File: src/rtl/kiwi_pkg.sv
// Shared definitions for the fetch0 stage: opcode constants used by the
// predecoder and the state encoding of the redirect FSM.
package kiwi_pkg;

    localparam logic [6:0] OP_BRANCH = 7'b1100011;
    localparam logic [6:0] OP_JAL    = 7'b1101111;
    localparam logic [6:0] OP_JALR   = 7'b1100111;

    typedef enum logic {
        ST_RUN   = 1'b0,
        ST_REDIR = 1'b1
    } f0_state_t;

endpackage

File: src/rtl/fetch0_stage_if.sv
// Bundle between the instruction queue, the fetch0 stage, decode and the
// PC generator. The slave side is the fetch0 stage itself; the master side
// is whatever feeds it and consumes its outputs.
interface fetch0_stage_if #(
    parameter int PC_W   = 64,
    parameter int INST_W = 32
);

    logic                     iq0_vld_i;
    logic                     iq1_vld_i;
    logic [PC_W-1:0]          iq0_pc_i;
    logic [PC_W-1:0]          iq1_pc_i;
    logic [INST_W-1:0]        iq0_inst_i;
    logic [INST_W-1:0]        iq1_inst_i;
    logic                     stall_iq_o;
    logic                     flush_iq_o;

    logic                     stall_i;
    logic                     flush_i;

    logic [1:0]               f0_vld_o;
    logic [1:0][PC_W-1:0]     f0_pc_o;
    logic [1:0][INST_W-1:0]   f0_inst_o;
    logic [1:0]               f0_is_br_o;
    logic [1:0]               f0_is_jal_o;
    logic [1:0]               f0_is_jalr_o;

    logic                     redirect_vld_o;
    logic [PC_W-1:0]          redirect_pc_o;

    modport master (
        output iq0_vld_i, iq1_vld_i, iq0_pc_i, iq1_pc_i, iq0_inst_i, iq1_inst_i,
        output stall_i, flush_i,
        input  stall_iq_o, flush_iq_o,
        input  f0_vld_o, f0_pc_o, f0_inst_o, f0_is_br_o, f0_is_jal_o, f0_is_jalr_o,
        input  redirect_vld_o, redirect_pc_o
    );

    modport slave (
        input  iq0_vld_i, iq1_vld_i, iq0_pc_i, iq1_pc_i, iq0_inst_i, iq1_inst_i,
        input  stall_i, flush_i,
        output stall_iq_o, flush_iq_o,
        output f0_vld_o, f0_pc_o, f0_inst_o, f0_is_br_o, f0_is_jal_o, f0_is_jalr_o,
        output redirect_vld_o, redirect_pc_o
    );

endinterface

File: src/rtl/fetch0_predecode.sv
// Combinational predecoder for one fetch slot: classifies control-flow
// opcodes and computes the JAL target so fetch can redirect early.
module fetch0_predecode
    import kiwi_pkg::*;
#(
    parameter int PC_W   = 64,
    parameter int INST_W = 32
) (
    input  logic              vld,
    input  logic [PC_W-1:0]   pc,
    input  logic [INST_W-1:0] inst,
    output logic              is_br,
    output logic              is_jal,
    output logic              is_jalr,
    output logic [PC_W-1:0]   jal_target
);

    logic [6:0]  opcode;
    logic [20:0] jal_imm;
    logic        unused_rd;

    assign opcode    = inst[6:0];
    assign unused_rd = ^inst[11:7];

    // Classify the opcode; a flag only means something for a valid slot.
    always_comb begin
        is_br   = vld && (opcode == OP_BRANCH);
        is_jal  = vld && (opcode == OP_JAL);
        is_jalr = vld && (opcode == OP_JALR);
    end

    // J-type immediate reassembled, sign-extended and added to the slot PC.
    always_comb begin
        jal_imm    = {inst[31], inst[19:12], inst[20], inst[30:21], 1'b0};
        jal_target = pc + {{(PC_W-21){jal_imm[20]}}, jal_imm};
    end

endmodule

File: src/rtl/fetch0_stage.sv
// Fetch stage 0: takes instruction pairs from the instruction queue,
// registers them towards decode with predecode flags, and turns a JAL into
// a one-cycle redirect towards the PC generator plus a queue invalidate.
module fetch0_stage
    import kiwi_pkg::*;
#(
    parameter int PC_W   = 64,
    parameter int INST_W = 32
) (
    input  logic          clk,
    input  logic          rst_n,
    fetch0_stage_if.slave bus
);

    f0_state_t              state;
    logic [1:0]             vld_q;
    logic [1:0]             br_q;
    logic [1:0]             jal_q;
    logic [1:0]             jalr_q;
    logic                   redir_q;
    logic                   flush_iq_q;
    logic [1:0][PC_W-1:0]   pc_q;
    logic [1:0][INST_W-1:0] inst_q;
    logic [PC_W-1:0]        redirect_pc_q;

    logic [1:0]             pd_br;
    logic [1:0]             pd_jal;
    logic [1:0]             pd_jalr;
    logic [PC_W-1:0]        tgt0;
    logic [PC_W-1:0]        tgt1;
    logic                   stall_iq;
    logic                   accept;
    logic                   jal0;
    logic                   jal1;
    logic                   take_jal;
    logic [1:0]             keep;

    fetch0_predecode #(.PC_W(PC_W), .INST_W(INST_W)) u_pd0 (
        .vld        (bus.iq0_vld_i),
        .pc         (bus.iq0_pc_i),
        .inst       (bus.iq0_inst_i),
        .is_br      (pd_br[0]),
        .is_jal     (pd_jal[0]),
        .is_jalr    (pd_jalr[0]),
        .jal_target (tgt0)
    );

    fetch0_predecode #(.PC_W(PC_W), .INST_W(INST_W)) u_pd1 (
        .vld        (bus.iq1_vld_i),
        .pc         (bus.iq1_pc_i),
        .inst       (bus.iq1_inst_i),
        .is_br      (pd_br[1]),
        .is_jal     (pd_jal[1]),
        .is_jalr    (pd_jalr[1]),
        .jal_target (tgt1)
    );

    // Accept decision: the queue is held while decode stalls or while a
    // redirect is in flight; a slot0 JAL kills slot1 and wins the redirect.
    always_comb begin
        stall_iq = bus.stall_i || flush_iq_q || (state == ST_REDIR);
        accept   = bus.iq0_vld_i && bus.iq1_vld_i && !stall_iq && !bus.flush_i;
        jal0     = accept && pd_jal[0];
        jal1     = accept && pd_jal[1];
        take_jal = jal0 || jal1;
        keep     = {!jal0, 1'b1};
    end

    // Redirect FSM with registered valids, flags and one-cycle redirect pulse;
    // a backend flush beats everything, including a same-cycle JAL.
    always_ff @(posedge clk or negedge rst_n) begin
        if (!rst_n) begin
            state      <= ST_RUN;
            vld_q      <= 2'b00;
            br_q       <= 2'b00;
            jal_q      <= 2'b00;
            jalr_q     <= 2'b00;
            redir_q    <= 1'b0;
            flush_iq_q <= 1'b0;
        end else if (bus.flush_i) begin
            state      <= ST_RUN;
            vld_q      <= 2'b00;
            br_q       <= 2'b00;
            jal_q      <= 2'b00;
            jalr_q     <= 2'b00;
            redir_q    <= 1'b0;
            flush_iq_q <= 1'b0;
        end else if (accept) begin
            state      <= take_jal ? ST_REDIR : ST_RUN;
            vld_q      <= keep;
            br_q       <= pd_br & keep;
            jal_q      <= pd_jal & keep;
            jalr_q     <= pd_jalr & keep;
            redir_q    <= take_jal;
            flush_iq_q <= take_jal;
        end else begin
            state      <= ST_RUN;
            redir_q    <= 1'b0;
            flush_iq_q <= 1'b0;
            if (!bus.stall_i) begin
                vld_q  <= 2'b00;
                br_q   <= 2'b00;
                jal_q  <= 2'b00;
                jalr_q <= 2'b00;
            end
        end
    end

    // Slot payload and redirect target are only captured on accept, so they
    // need no reset and simply hold through decode stalls.
    always_ff @(posedge clk) begin
        if (accept) begin
            pc_q[0]   <= bus.iq0_pc_i;
            pc_q[1]   <= bus.iq1_pc_i;
            inst_q[0] <= bus.iq0_inst_i;
            inst_q[1] <= bus.iq1_inst_i;
            if (take_jal) begin
                redirect_pc_q <= jal0 ? tgt0 : tgt1;
            end
        end
    end

    assign bus.stall_iq_o     = stall_iq;
    assign bus.flush_iq_o     = flush_iq_q;
    assign bus.f0_vld_o       = vld_q;
    assign bus.f0_pc_o        = pc_q;
    assign bus.f0_inst_o      = inst_q;
    assign bus.f0_is_br_o     = br_q;
    assign bus.f0_is_jal_o    = jal_q;
    assign bus.f0_is_jalr_o   = jalr_q;
    assign bus.redirect_vld_o = redir_q;
    assign bus.redirect_pc_o  = redirect_pc_q;

endmodule

File: src/flat_wrapper.sv
// flat-port wrapper written by rule: the top's interface ports become plain ports
module fetch0_stage_flat import kiwi_pkg::*;
#(
    parameter int PC_W   = 64,
    parameter int INST_W = 32
)
  (clk, rst_n, bus_iq0_vld_i, bus_iq1_vld_i, bus_iq0_pc_i, bus_iq1_pc_i, bus_iq0_inst_i, bus_iq1_inst_i, bus_stall_i, bus_flush_i, bus_stall_iq_o, bus_flush_iq_o, bus_f0_vld_o, bus_f0_pc_o, bus_f0_inst_o, bus_f0_is_br_o, bus_f0_is_jal_o, bus_f0_is_jalr_o, bus_redirect_vld_o, bus_redirect_pc_o);
  fetch0_stage_if #(.PC_W(PC_W), .INST_W(INST_W)) bus_i ();
  input  logic clk;
  input  logic rst_n;
  input wire logic [$bits(bus_i.iq0_vld_i)-1:0] bus_iq0_vld_i;
  input wire logic [$bits(bus_i.iq1_vld_i)-1:0] bus_iq1_vld_i;
  input wire logic [$bits(bus_i.iq0_pc_i)-1:0] bus_iq0_pc_i;
  input wire logic [$bits(bus_i.iq1_pc_i)-1:0] bus_iq1_pc_i;
  input wire logic [$bits(bus_i.iq0_inst_i)-1:0] bus_iq0_inst_i;
  input wire logic [$bits(bus_i.iq1_inst_i)-1:0] bus_iq1_inst_i;
  input wire logic [$bits(bus_i.stall_i)-1:0] bus_stall_i;
  input wire logic [$bits(bus_i.flush_i)-1:0] bus_flush_i;
  output wire logic [$bits(bus_i.stall_iq_o)-1:0] bus_stall_iq_o;
  output wire logic [$bits(bus_i.flush_iq_o)-1:0] bus_flush_iq_o;
  output wire logic [$bits(bus_i.f0_vld_o)-1:0] bus_f0_vld_o;
  output wire logic [$bits(bus_i.f0_pc_o)-1:0] bus_f0_pc_o;
  output wire logic [$bits(bus_i.f0_inst_o)-1:0] bus_f0_inst_o;
  output wire logic [$bits(bus_i.f0_is_br_o)-1:0] bus_f0_is_br_o;
  output wire logic [$bits(bus_i.f0_is_jal_o)-1:0] bus_f0_is_jal_o;
  output wire logic [$bits(bus_i.f0_is_jalr_o)-1:0] bus_f0_is_jalr_o;
  output wire logic [$bits(bus_i.redirect_vld_o)-1:0] bus_redirect_vld_o;
  output wire logic [$bits(bus_i.redirect_pc_o)-1:0] bus_redirect_pc_o;
  assign bus_i.iq0_vld_i = bus_iq0_vld_i;
  assign bus_i.iq1_vld_i = bus_iq1_vld_i;
  assign bus_i.iq0_pc_i = bus_iq0_pc_i;
  assign bus_i.iq1_pc_i = bus_iq1_pc_i;
  assign bus_i.iq0_inst_i = bus_iq0_inst_i;
  assign bus_i.iq1_inst_i = bus_iq1_inst_i;
  assign bus_i.stall_i = bus_stall_i;
  assign bus_i.flush_i = bus_flush_i;
  assign bus_stall_iq_o = bus_i.stall_iq_o;
  assign bus_flush_iq_o = bus_i.flush_iq_o;
  assign bus_f0_vld_o = bus_i.f0_vld_o;
  assign bus_f0_pc_o = bus_i.f0_pc_o;
  assign bus_f0_inst_o = bus_i.f0_inst_o;
  assign bus_f0_is_br_o = bus_i.f0_is_br_o;
  assign bus_f0_is_jal_o = bus_i.f0_is_jal_o;
  assign bus_f0_is_jalr_o = bus_i.f0_is_jalr_o;
  assign bus_redirect_vld_o = bus_i.redirect_vld_o;
  assign bus_redirect_pc_o = bus_i.redirect_pc_o;
  fetch0_stage #(.PC_W(PC_W), .INST_W(INST_W)) u_core (.clk(clk), .rst_n(rst_n), .bus(bus_i));
endmodule
File: config.mk
export PLATFORM = ihp-sg13g2
export DESIGN_NAME = fetch0_stage_flat
export DESIGN_NICKNAME = d
export VERILOG_FILES = /design/src/rtl/kiwi_pkg.sv /design/src/rtl/fetch0_stage_if.sv /design/src/rtl/fetch0_predecode.sv /design/src/rtl/fetch0_stage.sv /design/src/flat_wrapper.sv
export SDC_FILE = /design/constraint.sdc
export NUM_CORES = 1
export LEC_CHECK = 0
export BUFFER_PORTS_ARGS = -buffer_cell sg13g2_buf_2
export CORE_AREA = 22 22 256 259
export DETAILED_ROUTE_END_ITERATION = 10
export DIE_AREA = 0 0 278 281
export PLACE_DENSITY = 0.89
export SETUP_SLACK_MARGIN = 0.05
export SLEW_MARGIN = 20
export SYNTH_ARGS = -nofsm -noshare
export SYNTH_HDL_FRONTEND = slang
export SYNTH_SLANG_ARGS = --single-unit
File: constraint.sdc
create_clock -name clk -period 5.9 [get_ports clk]
set_input_delay 0.59 -clock clk [delete_from_list [all_inputs] [get_ports clk]]
set_output_delay 0.59 -clock clk [all_outputs]
set_load 0.02 [all_outputs]
==> impl_metrics.json <==
{
  "holdBufCountCts": 0,
  "syn_area_sq_mm": 0.03297,
  "maxSlewHeadroom": 0.6779,
  "cp-startpoint": "bus_iq1_inst_i[21]",
  "synth_area_leaders": "dfrbpq_1, mux2_1, xnor2_1, nand2_1, buf_1",
  "cp-start-kind": "input port",
  "antenna_found_initial": 0,
  "dieArea_sq_mm": 0.07812,
  "synthFlopType": "dfrbpq_1",
  "clock-sinks": 265,
  "crit_required_ns": 6.06,
  "dpl_cell_area_sq_mm": 0.03733,
  "r2r_cells": 11,
  "boundaryPins": 465,
  "syn_inst": 2091,
  "p_leak_nw": 1245,
  "cts_tree": "built",
  "final.setup.tns_ns": 0,
  "intPower_mw": 4.345,
  "cp_cell_sequence": "buf_2, a22oi_1, o21ai_1, a221oi_1, a21oi_2, or3_1, a221oi_1, mux2_2, xor2_1, a21oi_1, a221oi_1",
  "grt_max_degree": 9,
  "reg2reg_from": "u_core.bus.redirect_vld_o",
  "clk_path_buf_depth": 3,
  "report.final.slew_viol_count": 0,
  "netlist-cell-type-count": 37,
  "portBuffers": 464,
  "worst_path_most_repeated_cell": "a221oi_1",
  "endpoint": "u_core.bus.redirect_pc_o[60]",
  "critPathSlowestCell": "a221oi_1",
  "wire_per_inst_um": 32.47,
  "fin_util": 0.7194,
  "outcome": "finished, final reports clean",
  "max_cap_viol_count": 0,
  "fin_skew_ns": 0.007897,
  "fin_crit_sh": 0.4981,
  "firstDrtPassIters": 5,
  "period_minus_slack_ns": 2.939,
  "ys_seq_area_frac": 0.3938,
  "setup-violations-final": 0,
  "yosys_warnings": 1,
  "yosysTopAreaCell": "dfrbpq_1",
  "clkPwrFrac": 0.300,
  "fin_cells": 2704,
  "post-synth-top-count-cell": "dfrbpq_1",
  "n_antenna_cell": 0,
  "taps": 0,
  "hold_class": "flip-flop to flip-flop",
  "rows": 62,
  "groute.usage.overall": 0.1413,
  "postRouteAntennaNets": 0,
  "grt_overflow": 0,
  "design_area_sq_mm": 0.03941,
  "worst-r2r-setup-slack_ns": 3.53,
  "postCtsSetupBuffers": 0,
  "nets": 2896,
  "core_area_sq_mm": 0.05478,
  "area_growth_pct": 19.55,
  "wl_mm": 87.80,
  "cts_buffers": 43,
  "dp.cells": 2653,
  "synth_seq_cells": 265,
  "die_w_um": 278,
  "tightest_slew_ns": 0.8076,
  "drv_fanout": 0,
  "ys_top_cells_by_count": "dfrbpq_1, mux2_1, nand2_1, buf_1, o21ai_1",
  "die_h_um": 281,
  "fmax_mhz": 340.3,
  "cts-root-buf": "buf_8",
  "p_switching_mw": 1.248,
  "p_sw_frac": 0.2232,
  "power.share.combinational": 0.180,
  "pre_cts_ws_ns": 2.714,
  "timing.rr.end": "u_core.bus.redirect_pc_o[58]",
  "avgSynthCellArea_sq_um": 15.77,
  "cpPeakStageDelay_ns": 0.58,
  "yosys.area.top_type_share": 0.3938,
  "drc": 0,
  "cts_htree_levels": 3,
  "grt_pass1_vias": 16900,
  "cp.arrival_ns": 3.10,
  "place_congestion": 0.6013,
  "cts_resized": 0,
  "grt_pass1_wl_mm": 127.9,
  "post_drt_via_cell_ratio": 6.394,
  "hp-start": "u_core.bus.f0_is_br_o[1]",
  "drt-initial-drc-count": 1474,
  "clk_pin_slew_ns": 0.03,
  "drive_above_1_share": 0.2012,
  "p_seq_frac": 0.520,
  "peakVddDrop_mv": 3.433,
  "rsz0062_at_grt": "no",
  "setup_slack_ns": 2.961,
  "place_hpwl_mm": 72.87,
  "path_class": "input port to flip-flop",
  "vias": 17290,
  "crit_fanout": 7,
  "cp-end-kind": "flip-flop",
  "clkLatencyLatePin_ns": 0.31,
  "p_per_area_mw_per_mm2": 142.0,
  "hold_viol": 0,
  "start_util": 0.6017
}
placed cells by master, fill, tap and decap left out, drive strengths merged, types with 54 or more instances in the layout:
cell    instances
mux2          255
o21ai         130
inv            59
xor2           54
nor2          126
a21oi          90
dfrbpq        265
nand3          69
tiehi         256
nor3           78
nand2         182
xnor2         100
buf           641
layer usage:
layer	up-vias	global-route usage	wire, um
Metal5	-	0	65
Metal4	14	0.01524	6381
Metal3	919	0.2239	39300
Metal2	8026	0.3388	42050
Metal1	8331	-	-
critical path, delay by kind of cell:
family / cells / cell delay [ns]
AO/OA/AOI/OAI: 7 / 1.83
XOR/XNOR: 1 / 0.08
buffers and inverters: 1 / 0.08
multiplexers: 1 / 0.30
AND/OR/NAND/NOR: 1 / 0.21
cells by family after synthesis:
group                  after synthesis  synth area share
flip-flops                         265            0.3938
XOR/XNOR                           154           0.06781
AO/OA/AOI/OAI                      329            0.1034
multiplexers                       255            0.1404
AND/OR/NAND/NOR                    745            0.2054
buffers and inverters              342           0.08889
other                                1         0.0002202
cell type report:
type,count,area [sq um]
clock inverters,1,5.443
inverters,58,315.7
clock buffers,50,2072
tie cells,256,1858
multi-input cells,1483,17050
flip-flops and latches,265,12980
fillers,2424,15370
repair buffers,591,5131
sequential cells by signal, indices dropped and copies added, names as in the netlist:
name / cells
u_core.bus.redirect_pc_o: 64
u_core.bus.f0_vld_o: 2
u_core.bus.f0_is_br_o: 2
u_core.bus.f0_is_jal_o: 2
u_core.bus.f0_is_jalr_o: 2
u_core.bus.redirect_vld_o: 1
u_core.bus.f0_inst_o: 64
u_core.bus.f0_pc_o: 128
worst min-delay path by stage:
stage | end | slack, ns | cells after the start
5_1_grt | u_core.bus.f0_is_br_o[1] | 0.31 | 2
3_3_place_gp | u_core.bus.f0_is_br_o[1] | 0.27 | 2
3_5_place_dp | u_core.bus.f0_is_br_o[1] | 0.28 | 2
4_1_cts | u_core.bus.f0_is_br_o[1] | 0.29 | 2
2_1_floorplan | u_core.bus.f0_is_jalr_o[0] | 0.32 | 2
6_report | u_core.bus.f0_is_br_o[1] | 0.30 | 2
stage by stage:
stage	hold WS [ns]	total power, mW
finish	0.3014	5.594
global route	0.3105	5.756
CTS	0.2900	5.599
detailed placement	0.2814	3.924
global placement	0.2748	3.882
floorplan	0.3221	3.514
power by group through the flow:
stage                     Sequential (mW)  Clock (mW)  Combinational, mW
after global routing                 2.93        1.75               1.08
final                                2.91        1.68               1.01
after global placement               2.91           0              0.974
after CTS                            2.91        1.68               1.01
after detailed placement             2.93           0              0.999
after floorplan                      3.07           0              0.448
Power figures use the tool's default switching activity.
